`src/rtl/div_seq_ctrl.sv`:
```
// Sequential RV32M divide/remainder unit: restoring divider, one quotient bit
// per cycle, with signed fix-up and RISC-V divide-by-zero / overflow results.

module add_sub (
  input  logic [31:0] a,
  input  logic [31:0] b,
  input  logic        op,
  output logic [31:0] sum,
  output logic        cout
);
  // op=1 subtracts as a + ~b + 1; cout=1 then means a >= b (unsigned)
  logic [32:0] full;

  always_comb begin
    full = {1'b0, a} + {1'b0, (op ? ~b : b)} + 33'(op);
  end

  assign sum  = full[31:0];
  assign cout = full[32];
endmodule

module div_seq_ctrl #(
  parameter int unsigned WIDTH       = 32,
  parameter bit          HOLD_RESULT = 1'b1
) (
  input  logic             clk,
  input  logic             reset,
  input  logic             start,
  input  logic             flush,
  input  logic [1:0]       op,
  input  logic [WIDTH-1:0] dividend,
  input  logic [WIDTH-1:0] divisor,
  output logic             busy,
  output logic             done,
  output logic [WIDTH-1:0] result
);
  localparam int unsigned CNT_W    = 5;
  localparam int unsigned LAST_BIT = WIDTH - 1;

  typedef enum logic [1:0] {
    S_IDLE = 2'd0,
    S_CALC = 2'd1,
    S_FIX  = 2'd2,
    S_DONE = 2'd3
  } state_t;

  state_t             state_q, state_d;
  logic [WIDTH-1:0]   rem_q, rem_d;
  logic [WIDTH-1:0]   quo_q, quo_d;
  logic [WIDTH-1:0]   dvs_q, dvs_d;
  logic [CNT_W-1:0]   cnt_q, cnt_d;
  logic               neg_quo_q, neg_quo_d;
  logic               neg_rem_q, neg_rem_d;
  logic               sel_rem_q, sel_rem_d;
  logic [WIDTH-1:0]   result_q, result_d;
  logic               busy_q, busy_d;
  logic               done_q, done_d;

  logic               accept_c;
  logic               is_signed_c;
  logic               div_zero_c;
  logic               overflow_c;
  logic               special_c;
  logic [WIDTH-1:0]   abs_dividend_c;
  logic [WIDTH-1:0]   abs_divisor_c;
  logic [WIDTH-1:0]   special_res_c;
  logic               msb_out_c;
  logic [WIDTH-1:0]   shifted_c;
  logic [WIDTH-1:0]   diff_c;
  logic               cout_c;
  logic               take_c;
  logic [WIDTH-1:0]   quo_fix_c;
  logic [WIDTH-1:0]   rem_fix_c;

  // Operand decode and special-case detection while IDLE
  always_comb begin
    accept_c       = (state_q == S_IDLE) && start && !flush;
    is_signed_c    = !op[0];
    div_zero_c     = (divisor == '0);
    overflow_c     = is_signed_c && (dividend == {1'b1, {(WIDTH-1){1'b0}}}) &&
                     (divisor == '1);
    special_c      = div_zero_c || overflow_c;
    abs_dividend_c = (is_signed_c && dividend[LAST_BIT]) ? (~dividend + WIDTH'(1)) : dividend;
    abs_divisor_c  = (is_signed_c && divisor[LAST_BIT])  ? (~divisor + WIDTH'(1))  : divisor;
    if (div_zero_c) begin
      special_res_c = op[1] ? dividend : '1;
    end else begin
      special_res_c = op[1] ? '0 : {1'b1, {(WIDTH-1){1'b0}}};
    end
  end

  // Restoring step: shift one dividend bit into rem, trial-subtract |divisor|
  always_comb begin
    msb_out_c = rem_q[LAST_BIT];
    shifted_c = {rem_q[LAST_BIT-1:0], quo_q[LAST_BIT]};
  end

  add_sub u_add_sub (
    .a    (shifted_c),
    .b    (dvs_q),
    .op   (1'b1),
    .sum  (diff_c),
    .cout (cout_c)
  );

  always_comb begin
    take_c    = cout_c | msb_out_c;
    quo_fix_c = neg_quo_q ? (~quo_q + WIDTH'(1)) : quo_q;
    rem_fix_c = neg_rem_q ? (~rem_q + WIDTH'(1)) : rem_q;
  end

  // State register
  always_ff @(posedge clk or posedge reset) begin
    if (reset) begin
      state_q <= S_IDLE;
    end else begin
      state_q <= state_d;
    end
  end

  // Next-state logic; flush overrides every transition
  always_comb begin
    state_d = state_q;
    unique case (state_q)
      S_IDLE: if (accept_c) state_d = special_c ? S_DONE : S_CALC;
      S_CALC: if (cnt_q == CNT_W'(WIDTH - 1)) state_d = S_FIX;
      S_FIX:  state_d = S_DONE;
      S_DONE: state_d = S_IDLE;
      default: state_d = S_IDLE;
    endcase
    if (flush) begin
      state_d = S_IDLE;
    end
  end

  // Output decode, registered alongside the state
  always_comb begin
    busy_d = (state_d != S_IDLE);
    done_d = (state_d == S_DONE);
  end

  // Datapath next values
  always_comb begin
    rem_d     = rem_q;
    quo_d     = quo_q;
    dvs_d     = dvs_q;
    cnt_d     = cnt_q;
    neg_quo_d = neg_quo_q;
    neg_rem_d = neg_rem_q;
    sel_rem_d = sel_rem_q;
    result_d  = result_q;
    if (accept_c) begin
      rem_d     = '0;
      quo_d     = abs_dividend_c;
      dvs_d     = abs_divisor_c;
      cnt_d     = '0;
      neg_quo_d = is_signed_c && (dividend[LAST_BIT] ^ divisor[LAST_BIT]);
      neg_rem_d = is_signed_c && dividend[LAST_BIT];
      sel_rem_d = op[1];
      if (special_c) begin
        result_d = special_res_c;
      end
    end else if (!flush) begin
      unique case (state_q)
        S_CALC: begin
          rem_d = take_c ? diff_c : shifted_c;
          quo_d = {quo_q[LAST_BIT-1:0], take_c};
          cnt_d = cnt_q + CNT_W'(1);
        end
        S_FIX:  result_d = sel_rem_q ? rem_fix_c : quo_fix_c;
        S_DONE: if (!HOLD_RESULT) result_d = '0;
        default: ;
      endcase
    end else if (state_q == S_DONE && !HOLD_RESULT) begin
      result_d = '0;
    end
  end

  always_ff @(posedge clk or posedge reset) begin
    if (reset) begin
      rem_q     <= '0;
      quo_q     <= '0;
      dvs_q     <= '0;
      cnt_q     <= '0;
      neg_quo_q <= 1'b0;
      neg_rem_q <= 1'b0;
      sel_rem_q <= 1'b0;
      result_q  <= '0;
      busy_q    <= 1'b0;
      done_q    <= 1'b0;
    end else begin
      rem_q     <= rem_d;
      quo_q     <= quo_d;
      dvs_q     <= dvs_d;
      cnt_q     <= cnt_d;
      neg_quo_q <= neg_quo_d;
      neg_rem_q <= neg_rem_d;
      sel_rem_q <= sel_rem_d;
      result_q  <= result_d;
      busy_q    <= busy_d;
      done_q    <= done_d;
    end
  end

  assign busy   = busy_q;
  assign done   = done_q;
  assign result = result_q;
endmodule
```
`config.mk`:
```
export PLATFORM = asap7
export DESIGN_NAME = div_seq_ctrl
export DESIGN_NICKNAME = d
export VERILOG_FILES = /design/src/rtl/div_seq_ctrl.sv
export SDC_FILE = /design/constraint.sdc
export NUM_CORES = 1
export LEC_CHECK = 0
export ABC_CLOCK_PERIOD_IN_PS = 726
export BUFFER_PORTS_ARGS = -buffer_cell BUFx2_ASAP7_75t_R
export CAP_MARGIN = 20
export CORE_ASPECT_RATIO = 0.9
export CORE_MARGIN = 0.75
export CORE_UTILIZATION = 39
export CORNER = BC
export CTS_CLUSTER_DIAMETER = 8
export DETAILED_ROUTE_END_ITERATION = 6
export PLACE_DENSITY = 0.62
export SLEW_MARGIN = 20
export SYNTH_ARGS = -nofsm -noshare
export SYNTH_HDL_FRONTEND = slang
export SYNTH_SLANG_ARGS = --single-unit
```
`constraint.sdc`:
```
# times in ps, capacitances in fF
create_clock -name clk -period 726 [get_ports clk]
set_input_delay 36.3 -clock clk [delete_from_list [all_inputs] [get_ports clk]]
set_output_delay 36.3 -clock clk [all_outputs]
set_load 5 [all_outputs]
```
`asap7_excerpts/config.mk`:
```
# From asap7/config.mk (excerpt)
# A value set with ?= is a default, which the design's own settings replace.
export DONT_USE_CELLS          = *x1p*_ASAP7* *xp*_ASAP7*
export DONT_USE_CELLS          += SDF* ICG*
export MIN_ROUTING_LAYER       ?= M2
export MIN_CLK_ROUTING_LAYER   ?= M4
export MAX_ROUTING_LAYER       ?= M7
```
`asap7_excerpts/tech.lef`:
```
# From asap7/lef/asap7_tech_1x_201209.lef (excerpt)
LAYER M2
  TYPE ROUTING ;
  DIRECTION HORIZONTAL ;
  WIDTH 0.018 ;
  PITCH 0.045 0.036 ;
END M2
LAYER M3
  TYPE ROUTING ;
  DIRECTION VERTICAL ;
  PITCH 0.036 ;
  WIDTH 0.018 ;
END M3
LAYER M4
  TYPE ROUTING ;
  DIRECTION HORIZONTAL ;
  PITCH 0.048 ;
  WIDTH 0.024 ;
END M4
LAYER M5
  TYPE ROUTING ;
  DIRECTION VERTICAL ;
  PITCH 0.048 ;
  WIDTH 0.024 ;
END M5
LAYER M6
  TYPE ROUTING ;
  DIRECTION HORIZONTAL ;
  PITCH 0.064 ;
  WIDTH 0.032 ;
END M6
LAYER M7
  TYPE ROUTING ;
  DIRECTION VERTICAL ;
  PITCH 0.064 ;
  WIDTH 0.032 ;
  TYPE ROUTING ;
  DIRECTION VERTICAL ;
END M7
# From asap7/lef/asap7sc7p5t_28_R_1x_220121a.lef (excerpt)
SITE asap7sc7p5t
  CLASS CORE ;
  SIZE 0.054 BY 0.270 ;
END asap7sc7p5t
```
`asap7_excerpts/setRC.tcl`:
```
# From asap7/setRC.tcl (excerpt)
# kohm/um and fF/um, for estimates until the routed wires are extracted.
set_layer_rc -layer M2 -resistance 4.62311E-02 -capacitance 1.84542E-01
set_layer_rc -layer M3 -resistance 3.63251E-02 -capacitance 1.53955E-01
set_layer_rc -layer M4 -resistance 2.03083E-02 -capacitance 1.89434E-01
set_layer_rc -layer M5 -resistance 1.93005E-02 -capacitance 1.71593E-01
set_layer_rc -layer M6 -resistance 1.18619E-02 -capacitance 1.76146E-01
set_layer_rc -layer M7 -resistance 1.25311E-02 -capacitance 1.47030E-01
set_wire_rc -signal -resistance 3.23151E-02 -capacitance 1.73323E-01
set_wire_rc -clock -resistance 5.13971E-02 -capacitance 1.44549E-01
```
`asap7_excerpts/cells.lib`:
```
/* An excerpt, not the whole library; the values are those that the flow read. Cells: for some kinds
   of gate, the type with the most instances after synthesis (run 1). Some cells of the worst setup
   path after synthesis (run 1) are included. Some of that path's arcs have their delay table, in
   full. Where several tables fit an arc's edges, the slowest sets its delay; tables that set no
   delay on this path are left out. Units and nominal conditions, the same in each file, are given
   once. Other cells, attributes and tables are omitted. */
/* asap7/lib/NLDM/asap7sc7p5t_AO_RVT_FF_nldm_211120.lib.gz */
library (asap7sc7p5t_AO_RVT_FF_nldm_211120) {
  delay_model : table_lookup;
  capacitive_load_unit (1,ff);
  leakage_power_unit : "1pW";
  time_unit : "1ps";
  voltage_unit : "1V";
  input_threshold_pct_fall : 50;
  input_threshold_pct_rise : 50;
  nom_temperature : 0;
  nom_voltage : 0.77;
  output_threshold_pct_fall : 50;
  output_threshold_pct_rise : 50;
  slew_lower_threshold_pct_fall : 10;
  slew_lower_threshold_pct_rise : 10;
  slew_upper_threshold_pct_fall : 90;
  slew_upper_threshold_pct_rise : 90;
  operating_conditions (PVT_0P77V_0C) {
    process : 1;
    temperature : 0;
    voltage : 0.77;
  }
  lu_table_template (delay_template_7x7_x1) {
    variable_1 : input_net_transition;
    variable_2 : total_output_net_capacitance;
  }
  cell (AO21x1_ASAP7_75t_R) {
    area : 0.08748;
    leakage_power () {
      value : 82.0151;
    }
    pin (Y) {
      direction : output;
      function : "(A1 * A2) + (B)";
      max_capacitance : 46.08;
      timing () {
        related_pin : "A2";
        timing_sense : positive_unate;
        timing_type : combinational;
        cell_rise (delay_template_7x7_x1) {
          index_1 ("5, 10, 20, 40, 80, 160, 320");
          index_2 ("0.72, 1.44, 2.88, 5.76, 11.52, 23.04, 46.08");
          values ( \
            "12.3905, 14.6609, 18.7278, 26.4243, 41.5564, 71.7318, 132", \
            "13.773, 16.0403, 20.1113, 27.8128, 42.9539, 73.1253, 133.401", \
            "15.9433, 18.2661, 22.3658, 30.0145, 45.1426, 75.31, 135.583", \
            "18.6427, 20.9522, 25.113, 32.9493, 48.1292, 78.3025, 138.572", \
            "22.2918, 24.644, 28.7704, 36.5386, 51.8416, 82.3442, 142.557", \
            "26.7957, 29.3292, 33.5759, 41.3537, 56.4963, 86.8103, 147.537", \
            "31.6977, 34.6586, 39.2014, 47.1008, 62.3716, 92.7601, 153.257" \
          );
        }
      }
    }
    pin (A1) {
      direction : input;
      capacitance : 0.620008;
    }
    pin (A2) {
      direction : input;
      capacitance : 0.634173;
    }
    pin (B) {
      direction : input;
      capacitance : 0.634463;
    }
  }
}
/* asap7/lib/NLDM/asap7sc7p5t_SIMPLE_RVT_FF_nldm_211120.lib.gz */
library (asap7sc7p5t_SIMPLE_RVT_FF_nldm_250407) {
  lu_table_template (delay_template_7x7) {
    variable_1 : input_net_transition;
    variable_2 : total_output_net_capacitance;
  }
  cell (AND4x1_ASAP7_75t_R) {
    area : 0.10206;
    pin (Y) {
      direction : output;
      function : "(A * B * C * D)";
      max_capacitance : 46.08;
      timing () {
        related_pin : "A";
        timing_sense : positive_unate;
        timing_type : combinational;
        cell_rise (delay_template_7x7) {
          index_1 ("5, 10, 20, 40, 80, 160, 320");
          index_2 ("0.72, 1.44, 2.88, 5.76, 11.52, 23.04, 46.08");
          values ( \
            "19.0343, 21.9196, 26.763, 35.1599, 50.6907, 81.0058, 141.408", \
            "20.1919, 23.0759, 27.9072, 36.3079, 51.8426, 82.1656, 142.56", \
            "22.7831, 25.654, 30.4707, 38.8797, 54.4157, 84.7502, 145.151", \
            "26.5672, 29.4923, 34.4487, 42.9974, 58.6001, 88.9564, 149.341", \
            "32.1184, 34.9977, 39.8546, 48.3928, 64.3509, 94.8272, 155.25", \
            "40.0788, 43.1041, 48.04, 56.4887, 72.2056, 102.867, 163.706", \
            "51.695, 55.0358, 60.1976, 68.893, 84.6204, 115.229, 175.99" \
          );
        }
      }
    }
    pin (A) {
      direction : input;
      capacitance : 0.65759;
    }
    pin (B) {
      direction : input;
      capacitance : 0.613859;
    }
    pin (C) {
      direction : input;
      capacitance : 0.612111;
    }
    pin (D) {
      direction : input;
      capacitance : 0.630056;
    }
  }
  cell (XNOR2x2_ASAP7_75t_R) {
    area : 0.16038;
    cell_leakage_power : 154.365;
    leakage_power () {
      value : 154.365;
    }
    pin (Y) {
      direction : output;
      function : "(A * B) + (!A * !B)";
      max_capacitance : 92.16;
      timing () {
        related_pin : "B";
        timing_sense : negative_unate;
        timing_type : combinational;
        when : "!A";
        cell_fall (delay_template_7x7) {
          index_1 ("5, 10, 20, 40, 80, 160, 320");
          index_2 ("1.44, 2.88, 5.76, 11.52, 23.04, 46.08, 92.16");
          values ( \
            "24.56, 27.1547, 31.4057, 38.8004, 52.5193, 79.3931, 132.907", \
            "25.7601, 28.3497, 32.6001, 39.9901, 53.7281, 80.5736, 134.113", \
            "27.6704, 30.2613, 34.5213, 41.9206, 55.6373, 82.525, 136.033", \
            "30.3133, 32.8804, 37.1038, 44.4967, 58.2212, 85.0833, 138.608", \
            "34.0129, 36.5606, 40.8017, 48.1692, 61.8567, 88.7215, 142.259", \
            "38.8308, 41.4018, 45.6585, 53.0398, 66.7461, 93.5975, 147.034", \
            "44.7823, 47.3656, 51.6344, 59.0338, 72.7726, 99.6366, 153.142" \
          );
        }
      }
    }
    pin (A) {
      direction : input;
      capacitance : 1.08224;
    }
    pin (B) {
      direction : input;
      capacitance : 1.01434;
    }
  }
}
/* asap7/lib/NLDM/asap7sc7p5t_SEQ_RVT_FF_nldm_220123.lib */
library (asap7sc7p5t_SEQ_RVT_FF_nldm_220123) {
  cell (DFFASRHQNx1_ASAP7_75t_R) {
    area : 0.37908;
    leakage_power () {
      value : 190.671;
    }
    pin (QN) {
      direction : output;
      function : "IQN";
      max_capacitance : 46.08;
    }
    pin (CLK) {
      direction : input;
      capacitance : 0.503152;
    }
    pin (D) {
      direction : input;
      capacitance : 0.623429;
    }
    pin (RESETN) {
      direction : input;
      capacitance : 0.802909;
    }
    pin (SETN) {
      direction : input;
      capacitance : 1.16446;
    }
    ff (IQN,IQNN) {
      clear : "!SETN";
      clocked_on : "CLK";
      next_state : "!D";
      preset : "!RESETN";
    }
  }
}
```
The excerpt's cells in the synthesized netlist (run 1) --
Cells by type:
- XNOR2x2 | count 158, total area 25.340 um^2
- AO21x1 | count 143, total area 12.510 um^2
- DFFASRHQNx1 | count 140, total area 53.071 um^2
- AND4x1 | count 25, total area 2.552 um^2
- other types (38) | count 973, total area 91.198 um^2
- total | count 1439, total area 184.670 um^2

Slew, load and delay along the worst setup path after synthesis (run 1) --
Ideal clock, no wire load.
Launch: path type flip-flop to flip-flop, clock arrival at the launching flip-flop 0.0 ps
Arc by arc:
- DFFASRHQNx1 | pins CLK->QN, edges rise->rise, input slew 0.0 ps, output load 2.82 fF, arc delay 44.5 ps, arrival at the output 44.5 ps
- BUFx2 | pins A->Y, edges rise->rise, input slew 27.0 ps, output load 5.43 fF, arc delay 24.4 ps, arrival at the output 68.9 ps
- AND4x1 | pins A->Y, edges rise->rise, input slew 19.4 ps, output load 3.58 fF, arc delay 32.4 ps, arrival at the output 101.2 ps
- AND3x1 | pins B->Y, edges rise->rise, input slew 27.5 ps, output load 2.90 fF, arc delay 27.8 ps, arrival at the output 129.0 ps
- AND5x1 | pins D->Y, edges rise->rise, input slew 21.9 ps, output load 3.00 fF, arc delay 37.6 ps, arrival at the output 166.6 ps
- AND4x1 | pins D->Y, edges rise->rise, input slew 25.8 ps, output load 0.58 fF, arc delay 23.0 ps, arrival at the output 189.6 ps
- BUFx2 | pins A->Y, edges rise->rise, input slew 9.8 ps, output load 6.06 fF, arc delay 21.1 ps, arrival at the output 210.8 ps
- AND4x1 | pins C->Y, edges rise->rise, input slew 20.9 ps, output load 2.29 fF, arc delay 29.2 ps, arrival at the output 240.0 ps
- AO21x1 | pins A2->Y, edges rise->rise, input slew 19.7 ps, output load 1.01 fF, arc delay 16.8 ps, arrival at the output 256.8 ps
- XNOR2x2 | pins B->Y, edges rise->fall, input slew 10.0 ps, output load 0.57 fF, arc delay 24.2 ps, arrival at the output 281.0 ps
- OA211x2 | pins A2->Y, edges fall->fall, input slew 6.6 ps, output load 1.10 fF, arc delay 22.0 ps, arrival at the output 303.0 ps
- OAI22x1 | pins B1->Y, edges fall->rise, input slew 10.4 ps, output load 0.62 fF, arc delay 10.1 ps, arrival at the output 313.1 ps
At the end point: arrival 313.1 ps, required time 710.7 ps, setup slack 397.6 ps

==> results of run 1 <==
## worst max path at each step
stage | endpoint | slack [ps] | cells after the start
2_1_floorplan | result[31] | 398 | 11
5_1_grt | rem_q[11] | 335 | 10
3_5_place_dp | result[8] | 349 | 12
6_report | rem_q[3] | 341 | 10
3_3_place_gp | result[8] | 354 | 12
4_1_cts | rem_q[30] | 350 | 10
## layout make-up
class,instances,area (sq um),area share (%)
Tie cell,140,6.12,2.98
Timing Repair Buffer,115,9.03,4.40
Inverter,141,6.21,3.03
Clock inverter,7,0.598,0.291
Multi-Input combinational cell,1073,119,58.0
Tap cell,152,4.43,2.16
Clock buffer,25,6.74,3.28
Sequential cell,140,53.1,25.9
## Yosys cell counts (all sizes together)
library cell,n
AND2,105
AND3,63
AND4,25
AND5,8
AO21,143
AO211,1
AO22,34
AO221,9
AO31,1
AO32,16
AOI21,32
AOI211,5
AOI22,8
BUF,84
DFFASRHQN,140
FA,1
INV,141
MAJ,12
NAND2,112
NAND3,4
NOR2,24
NOR3,2
OA21,89
OA211,67
OA22,1
OA222,2
OA31,1
OAI21,16
OAI22,1
OR2,29
OR3,50
OR4,17
OR5,5
TIEHI,1
XNOR2,158
XOR2,32
## state kept, by name, summed over array words and instances (netlist names)
name and cells:
rem_q 32, dvs_q 32, cnt_q 5, state_q 2, done 1, sel_rem_q 1, busy 1, result 32
quo_q 32, neg_rem_q 1, neg_quo_q 1
## critical path, stage by stage (launching register included)
cell and delay, ps:
DFFASRHQNx1_ASAP7_75t_R 65, FAx1_ASAP7_75t_R 35, MAJx2_ASAP7_75t_R 29, OA211x2_ASAP7_75t_R 26, OA21x2_ASAP7_75t_R 19, NOR3x1_ASAP7_75t_R 16, OA31x2_ASAP7_75t_R 30, AOI22x1_ASAP7_75t_R 56
AND2x2_ASAP7_75t_R 39, XNOR2x2_ASAP7_75t_R 20, AO22x1_ASAP7_75t_R 15
## layer usage
metal,wire (microns),GRT usage [%],vias up
M6,0,0,0
M2,1760,23.1,7985
M4,308,2.26,103
M7,0,0,-
M3,2230,20.6,696
M5,73,1.64,0
M1,-,-,5193
## cell families after synthesis
logic type	after synthesis	share of synthesized area, %
DFF	140	28.7
other	1	0.0237
and+or+nand+nor	444	22.0
buffers and inverters	225	6.83
AOI/OAI and AO/OA	426	24.9
adders and majority gates	13	0.963
xor gates and xnor gates	190	16.5
## where the power goes
group	switching (mW)	total, mW	internal [mW]	leakage [nW]
clock	0.144	0.412	0.268	7.12
sequential	0.137	0.515	0.378	16.0
combinational	0.346	0.766	0.420	104
total	0.626	1.69	1.07	127
==> reports/results.md, run 1 <==
* net count reported at finish: 1699
* RSZ-0062 raised after global routing: false
* count of cells resized by post-cts repair: 0
* clock-pin slew of the registers on the worst-case setup and hold paths: 10 ps
* Data arrival, critical path: 430 ps
* Die Span Y: 22.1 microns
* number of buffers inserted for hold repair after clock tree synthesis: 3
* static power due to leakage: 127 nW
* count of warnings emitted by yosys: 1
* Worst Setup Path Type: reg2reg
* Fin. Hold Viols: 0
* flops & latches, synth: 140
* number of design rule violations left after detail routing: 0
* # placed instances: 1755
* DR vias: 14000
* Max FO, Critical Path: 30
* input/output buffers: 103
* highest-count cells in the layout ignoring fill and taps: XNOR2x2_ASAP7_75t_R (158), AO21x1_ASAP7_75t_R (143), DFFASRHQNx1_ASAP7_75t_R (140), TIEHIx1_ASAP7_75t_R (140), INVx1_ASAP7_75t_R (139)
* Starting DRT DRC Count: 325
* CTS sink cnt: 140
* area share of the leading cell type in the synthesized netlist: 28.7%
* endpoints failing setup: 0
* transition at the pin with the smallest max-transition slack: 233 ps
* minimum clock period after layout: 385 ps
* average detailed-routed wire length per instance: 2.44 microns
* critical path startpoint: rem_q[0]
* half-perimeter wire length after placement: 3240 microns
* Skew-Pair Late Insertion Delay: 62 ps
* reg2reg end: rem_q[3]
* Initial Utilization: 39.3%
* placed standard-cell area: 197 sq um
* pin count of the biggest net entering global routing: 108
* worst hold slack: 4.27 ps
* register-to-register setup slack: 341 ps
* fraction of layout instances using a drive strength above 1: 39.7%
* number of buffers created by CTS: 17
* final clock period utilization by the worst path: 53.1%
* Rel. slew slack: 27.1%
* number of instances in the synthesized netlist: 1439
* Unique masters post-synth: 42
* CP Capture Type: flip-flop
* final critical-path setup slack: 341 ps
* global-route wire length before repair: 6660 microns
* via count of the first global-routing pass: 12500
* outcome: finished, final reports clean
* Final Non-Filler Cells: 1793
* Tightest Hold Check Type: in2reg
* power consumption: 1.69 mW
* most common cell after layout, fill and taps aside: XNOR2x2_ASAP7_75t_R
* setup total negative slack: 0 ps
* Syn Std Cell Area: 185 sq um
* post-layout util: 43.7%
* post-route antenna net violation count: 0
* GR Overflow Total: 0
* die width: 24.4 microns
* Pwr per Cell Area: 8250 nW/um^2
* Worst EP required: 771 ps
* Die Footprint: 541 sq um
* Hold Crit Start: divisor[6]
* number of detailed-routing iterations run before antenna repair: 3
* number of ports placed on the die boundary: 104
* leading cell types by total area after synthesis: DFFASRHQNx1_ASAP7_75t_R (29%), XNOR2x2_ASAP7_75t_R (14%), AO21x1_ASAP7_75t_R (6.8%)
* Syn-to-layout area delta: 11.1%
* site row count: 76
* total routed wirelength: 4370 microns
* largest area contributor in the netlist: DFFASRHQNx1_ASAP7_75t_R
* number of buffers inserted to repair setup after CTS: 0
* buffer type at the clock tree root: BUFx8_ASAP7_75t_R
* max-slew violation count: 0
* number of vias per cell: 7.80
* all-layer global routing usage: 9.82%
* max-capacitance violation count: 0
* skew final: 7.09 ps
* depth of the CTS H-tree: 4
* cells on worst reg2reg path: 10
* worst slack after detailed placement: 349 ps
* Clock Path Buffers: 2
* largest voltage drop on the vdd net: 2580 uV
* worst reg2reg startpoint: rem_q[0]
* f_max: 2600 MHz
* post-route cell area: 205 sq um
* hold path endpoint: dvs_q[6]
* sequential element share of the synthesized area: 28.7%
* TritonCTS clock tree: built
* startpoint class of the critical path: flip-flop
* filler instances: 2431
* Antenna diodes: 0
* weighted congestion reported at the end of routability-driven placement: 0.569
* core area: 470 sq um
* number of cells traversed by the worst hold path: 4
* mean instance size in the synthesized netlist: 0.128 sq um
No activity file was read; power rests on OpenSTA's default activity.
==> run 2, diff against run 1 <==
Settings changed: ABC_CLOCK_PERIOD_IN_PS 726 to 390.
Clock period 726 ps to 390 ps, I/O delays scaled along.
==> reports/results.md, run 2 (same netlist as run 1, synthesis figures left out) <==
* final critical-path setup slack: 34.9 ps, -306 ps
* highest-count cells in the layout ignoring fill and taps: BUFx2_ASAP7_75t_R (177), XNOR2x2_ASAP7_75t_R (158), AO21x1_ASAP7_75t_R (143)
* max-capacitance violation count: 0, unchanged
* f_max: 2820 MHz, +8.5%
* ordered cell list for the critical path: FAx1, MAJx2, OA211x2, OA21x2, NOR3x1, OA31x2, AOI22x1, BUFx6f, AND2x2, XNOR2x2, AO22x1
* Clock Path Buffers: 2, unchanged
* Worst EP required: 435 ps, -337 ps
* depth of the CTS H-tree: 4, unchanged
* # placed instances: 1766, +0.63%
* max-slew violation count: 0, unchanged
* buffer type at the clock tree root: BUFx8_ASAP7_75t_R
* Data arrival, critical path: 400 ps, -31 ps
* Worst path top cell family by delay: compound AO/OA/AOI/OAI gates
* filler instances: 2513, +3.4%
* most common cell after layout, fill and taps aside: BUFx2_ASAP7_75t_R
* worst slack after detailed placement: 34.1 ps, -315 ps
* Initial Utilization: 39.3%, unchanged
* global-route wire length before repair: 6760 microns, +1.5%
* total routed wirelength: 4340 microns, -0.80%
* site row count: 76, unchanged
* Pwr per Cell Area: 14900 nW/um^2, +81%
* outcome: finished, final reports clean
* CP Capture Type: flip-flop
* transition at the pin with the smallest max-transition slack: 158 ps, -75.0 ps
* GR Overflow Total: 0, unchanged
* Starting DRT DRC Count: 277, -15%
* post-route cell area: 210 sq um, +2.6%
* placed standard-cell area: 198 sq um, +0.58%
* Die Span Y: 22.1 microns, unchanged
* DR vias: 14100, +0.69%
* Max FO, Critical Path: 30, unchanged
* worst hold slack: 2.95 ps, -1.33 ps
* Rel. slew slack: 50.6%, +23 points
* minimum clock period after layout: 355 ps, -30.1 ps
* Syn-to-layout area delta: 14.0%
* die width: 24.4 microns, unchanged
* weighted congestion reported at the end of routability-driven placement: 0.575, +0.97%
* Skew-Pair Late Insertion Delay: 65 ps, +3 ps
* largest voltage drop on the vdd net: 4820 uV, +87%
* net count reported at finish: 1777, +4.6%
* core area: 470 sq um, unchanged
* number of detailed-routing iterations run before antenna repair: 4, +1
* half-perimeter wire length after placement: 3300 microns, +1.9%
* number of buffers inserted to repair setup after CTS: 0, unchanged
* Die Footprint: 541 sq um, unchanged
* Worst Setup Path Type: reg2reg
* average detailed-routed wire length per instance: 2.32 microns, -4.9%
* input/output buffers: 103, unchanged
* startpoint class of the critical path: flip-flop
* TritonCTS clock tree: built
* CTS sink cnt: 140, unchanged
* number of design rule violations left after detail routing: 0, unchanged
* via count of the first global-routing pass: 12800, +2.5%
* static power due to leakage: 131 nW, +2.5%
* crit-path max cell delay: 65 ps, about the same
* post-layout util: 44.8%, +1.1 points
* number of ports placed on the die boundary: 104, unchanged
* Tightest Hold Check Type: in2reg
* pin count of the biggest net entering global routing: 74, -31%
* Final Non-Filler Cells: 1870, +4.3%
* final clock period utilization by the worst path: 91.0%, +38 points
* post-route antenna net violation count: 0, unchanged
* number of buffers created by CTS: 17, unchanged
* clock-pin slew of the registers on the worst-case setup and hold paths: 10 ps, about the same
* Fin. Hold Viols: 0, unchanged
* number of vias per cell: 7.53, -3.5%
* skew final: 8.93 ps, +1.84 ps
* Antenna diodes: 0, unchanged
* buffering stage count on the worst path with inverters included: 1, +1
* RSZ-0062 raised after global routing: false
* fraction of layout instances using a drive strength above 1: 42.4%, +2.7 points
* all-layer global routing usage: 9.89%, +0.072 points
* endpoints failing setup: 0, unchanged
* power consumption: 3.14 mW, +85%
* setup total negative slack: 0 ps, unchanged
* slowest cell on the critical path: DFFASRHQNx1_ASAP7_75t_R
## run 2: cell types whose count changed in the layout (fill, tap and decap cells not counted), sizes merged
cell  change
INV       +1
BUF      +76
## run 2: worst register-to-register path: stages, from the launching register on
cell	delay [ps]
DFFASRHQNx1_ASAP7_75t_R	65
FAx1_ASAP7_75t_R	35
MAJx2_ASAP7_75t_R	29
OA211x2_ASAP7_75t_R	27
OA21x2_ASAP7_75t_R	20
NOR3x1_ASAP7_75t_R	16
OA31x2_ASAP7_75t_R	31
AOI22x1_ASAP7_75t_R	14
BUFx6f_ASAP7_75t_R	19
AND2x2_ASAP7_75t_R	41
XNOR2x2_ASAP7_75t_R	20
AO22x1_ASAP7_75t_R	17
## run 2: metal layers
layer  share of wire [%]  routed length [microns]  GRT usage (%)  vias to the layer above
M2                    39                     1700           23.3                     7946
M1                     -                        -              -                     5348
M3                    52                     2260           21.0                      671
M5                   1.6                       70           1.55                        0
M6                     0                        0              0                        0
M7                     0                        0              0                        -
M4                   7.1                      310           2.11                      108
## run 2: worst paths after layout
path | start | slack, ps | endpoint | cells past startpoint
worst max-delay path | rem_q[0] | 35 | rem_q[2] | 11
worst min-delay path | divisor[31] | 3 | neg_quo_q | 4
worst max register to register | rem_q[0] | 35 | rem_q[2] | 11
worst min register to register | result[31] | 40 | result[31] | 1
max in group asynchronous | reset | 276 | rem_q[4] | 6
min in group asynchronous | reset | 9 | dvs_q[29] | 5
## run 2: area by class of cell
type	instances	area, sq um	area share (%)
Clock inverter	8	0.656	0.312
Tap cell	152	4.43	2.11
Timing Repair Buffer	193	14.6	6.91
Sequential cell	140	53.1	25.2
Inverter	141	6.21	2.95
Multi-Input combinational cell	1073	119	56.5
Tie cell	140	6.12	2.91
Clock buffer	23	6.43	3.06
## run 2: repair_timing
item                      4_1_cts  5_1_grt
hold endpoints to repair      124        1
resized for setup               0        0
hold buffers                   72        1
## run 2: power breakdown
part / switching, mW / internal [mW] / total, mW
Clock: 0.263 / 0.482 / 0.745
Combinational: 0.673 / 0.785 / 1.46
Sequential: 0.229 / 0.703 / 0.932
==> run 3, diff against run 2 <==
Settings changed: ABC_AREA from default to 1, PLACE_DENSITY 0.62 to 0.61.
==> reports/results.md, run 3 <==
* outcome: finished, final reports clean
* pin count of the biggest net entering global routing: 84, +14%
* final clock period utilization by the worst path: 83.3%, -7.8 points
* transition at the pin with the smallest max-transition slack: 273 ps, +115 ps
* total net switching power: 2.63 mW, +130%
* number of vias per cell: 7.41, -1.5%
* number of detailed-routing iterations run before antenna repair: 4, unchanged
* largest voltage drop on the vdd net: 8380 uV, +74%
* Fin. Hold Viols: 0, unchanged
* fraction of layout instances using a drive strength above 1: 27.4%, -15 points
* minimum clock period after layout: 325 ps, -30.3 ps
* P_int: 2.76 mW, +40%
* max-capacitance violation count: 0, unchanged
* Antenna diodes: 0, unchanged
* most common cell after layout, fill and taps aside: NOR2x1_ASAP7_75t_R
* Combinational Power Share: 65.8%, +19 points
* leading cell types by total area after synthesis: DFFASRHQNx1_ASAP7_75t_R (25%), NOR2x1_ASAP7_75t_R (9.8%), OAI21x1_ASAP7_75t_R (7.8%)
* core area: 537 sq um, +14%
* Worst EP required: 444 ps, +10 ps
* CTS sink cnt: 140, unchanged
* Multi-input gate area: 141 sq um, +19%
* post-route antenna net violation count: 0, unchanged
* flops & latches, synth: 140, unchanged
* TritonCTS clock tree: built
* Synth async-reset ratio: 100%, unchanged
* sw frac: 48.8%, +12 points
* site row count: 81, +6.6%
* Unique masters post-synth: 47, +12%
* count of warnings emitted by yosys: 1, unchanged
* Die Span Y: 23.6 microns, +6.7%
* Pwr per Cell Area: 22700 nW/um^2, +52%
* leading cell type by number of instances after synthesis: NOR2x1_ASAP7_75t_R
* final critical-path setup slack: 65.3 ps, +30.3 ps
* most instantiated cells after synthesis: NOR2x1_ASAP7_75t_R (238), INVx1_ASAP7_75t_R (228), AO21x1_ASAP7_75t_R (171)
* buffer type at the clock tree root: BUFx8_ASAP7_75t_R
* Data arrival, critical path: 379 ps, -20 ps
* placed standard-cell area: 225 sq um, +14%
* mean instance size in the synthesized netlist: 0.118 sq um, -8.2%
* startpoint class of the critical path: flip-flop
* half-perimeter wire length after placement: 4270 microns, +29%
* RSZ-0062 raised after global routing: false
* Worst Setup Path Type: reg2reg
* weighted congestion reported at the end of routability-driven placement: 0.612, +6.5%
* Clock Path Buffers: 2, unchanged
* number of buffers created by CTS: 17, unchanged
* CP Capture Type: flip-flop
* largest area contributor in the netlist: DFFASRHQNx1_ASAP7_75t_R
* post-route cell area: 238 sq um, +13%
* f_max: 3080 MHz, +9.3%
* max-slew violation count: 0, unchanged
* Die Footprint: 617 sq um, +14%
* number of design rule violations left after detail routing: 0, unchanged
* flip-flop cell with the highest count after synthesis: DFFASRHQNx1_ASAP7_75t_R
* number of ports placed on the die boundary: 104, unchanged
* Rel. slew slack: 14.6%, -36 points
* Max FO, Critical Path: 33, +10%
* sequential share of power: 20.8%, -8.9 points
* die width: 26.1 microns, +6.8%
* net count reported at finish: 2156, +21%
* Syn-to-layout area delta: 12.1%
* via count of the first global-routing pass: 15200, +19%
* global-route wire length before repair: 8200 microns, +21%
* setup total negative slack: 0 ps, unchanged
* skew final: 6.08 ps, -2.85 ps
* DR vias: 16700, +19%
* number of instances in the synthesized netlist: 1802, +25%
* Initial Utilization: 39.5%, +0.21 points
* Skew-Pair Late Insertion Delay: 63 ps, -2 ps
* FF+latch area: 53.1 sq um, unchanged
* total routed wirelength: 5390 microns, +24%
* worst slack after detailed placement: 82.1 ps, +48.0 ps
* average detailed-routed wire length per instance: 2.39 microns, +2.9%
* all-layer global routing usage: 10.6%, +0.73 points
* Clock power frac: 13.4%, -10 points
* filler instances: 2854, +14%
* depth of the CTS H-tree: 4, unchanged
* highest-count cells in the layout ignoring fill and taps: NOR2x1_ASAP7_75t_R (238), INVx1_ASAP7_75t_R (226), BUFx2_ASAP7_75t_R (189)
* Syn Std Cell Area: 212 sq um, +15%
* sequential element share of the synthesized area: 25.0%, -3.7 points
* count of cells resized by post-cts repair: 0, unchanged
* area share of the leading cell type in the synthesized netlist: 25.0%, -3.7 points
* GR Overflow Total: 0, unchanged
* endpoints failing setup: 0, unchanged
* clock-pin slew of the registers on the worst-case setup and hold paths: 11 ps, about the same
* static power due to leakage: 132 nW, +1.1%
* input/output buffers: 103, unchanged
* Starting DRT DRC Count: 303, +9.4%
* Tightest Hold Check Type: in2reg
-- run 3: cell types whose count changed after synthesis, moves of 63 or more --
cell | previous run | this run
OAI21x1_ASAP7_75t_R | 16 | 142
XNOR2x2_ASAP7_75t_R | 158 | 43
AOI21x1_ASAP7_75t_R | 32 | 128
INVx1_ASAP7_75t_R | 140 | 228
OA211x2_ASAP7_75t_R | 67 | 4
NOR2x1_ASAP7_75t_R | 24 | 238
-- run 3: what timing repair did --
action | CTS | global route
setup buffers | 0 | 0
hold buffers | 83 | 0
endpoints found under the setup margin | 0 | 0
hold endpoints to repair | 134 | 0
-- run 3: power by group through the flow --
stage | Clock, mW | Sequential (mW) | Combinational, mW
after global routing | 0.748 | 1.14 | 3.69
after CTS | 0.728 | 1.12 | 3.53
after global placement | 0 | 1.13 | 3.48
after detailed placement | 0 | 1.13 | 3.50
after floorplan | 0 | 1.02 | 3.25
final | 0.721 | 1.12 | 3.55
-- run 3: final cells by class --
class,count,area share [%]
clock buffer,24,2.66
inverter,236,4.45
tap,162,1.98
multi-input combinational,1342,59.3
timing repair buffer,208,6.55
tie,140,2.57
sequential,140,22.3
clock inverter,5,0.172
-- run 3: final timing paths --
path                       slack (ps)  cells after the start    endpoint        start
max in group asynchronous         262                      5   rem_q[19]        reset
max reg2reg                        65                      8   result[1]   state_q[1]
min                                 3                      4   dvs_q[29]  divisor[29]
max                                65                      8   result[1]   state_q[1]
min reg2reg                        44                      1    cnt_q[3]     cnt_q[3]
min in group asynchronous          10                      4  result[27]        reset
-- run 3: per-layer routing --
metal / wire, microns / up-vias / global-route usage [%]
M5: 83 / 0 / 1.36
M1: - / 6319 / -
M2: 2310 / 9407 / 27.6
M6: 0 / 0 / 0
M4: 443 / 98 / 2.08
M3: 2550 / 906 / 20.7
M7: 0 / - / 0.0181
-- run 3: cells by family after synthesis --
| group | after synthesis | share of synthesized area, % |
|---|---|---|
| xor gates and xnor gates | 105 | 7.96 |
| DFF | 140 | 25.0 |
| buffers and inverters | 319 | 8.49 |
| other | 1 | 0.0206 |
| adders and majority gates | 1 | 0.0961 |
| and+or+nand+nor | 660 | 28.9 |
| AOI/OAI and AO/OA | 576 | 29.5 |
-- run 3: critical path, cell delays in order, from the launching register on --
cell	delay [ps]
DFFASRHQNx1_ASAP7_75t_R	43
INVx1_ASAP7_75t_R	13
NOR2x1_ASAP7_75t_R	23
AND2x2_ASAP7_75t_R	29
BUFx3_ASAP7_75t_R	31
NAND3x1_ASAP7_75t_R	82
INVx1_ASAP7_75t_R	37
AO21x1_ASAP7_75t_R	25
AO21x1_ASAP7_75t_R	15
-- run 3: through the flow --
step | hold slack (ps) | instances | total power [mW] | util [%]
after floorplan | 19.7 | 1941 | 4.27 | -
after global placement | 39.8 | 2145 | 4.61 | 41.9
after detailed placement | 40.8 | 2145 | 4.63 | 41.9
after CTS | 0.0196 | 2257 | 5.38 | 44.3
after global routing | 0.0810 | 2257 | 5.58 | 44.3
final | 3.17 | 2257 | 5.39 | 44.3
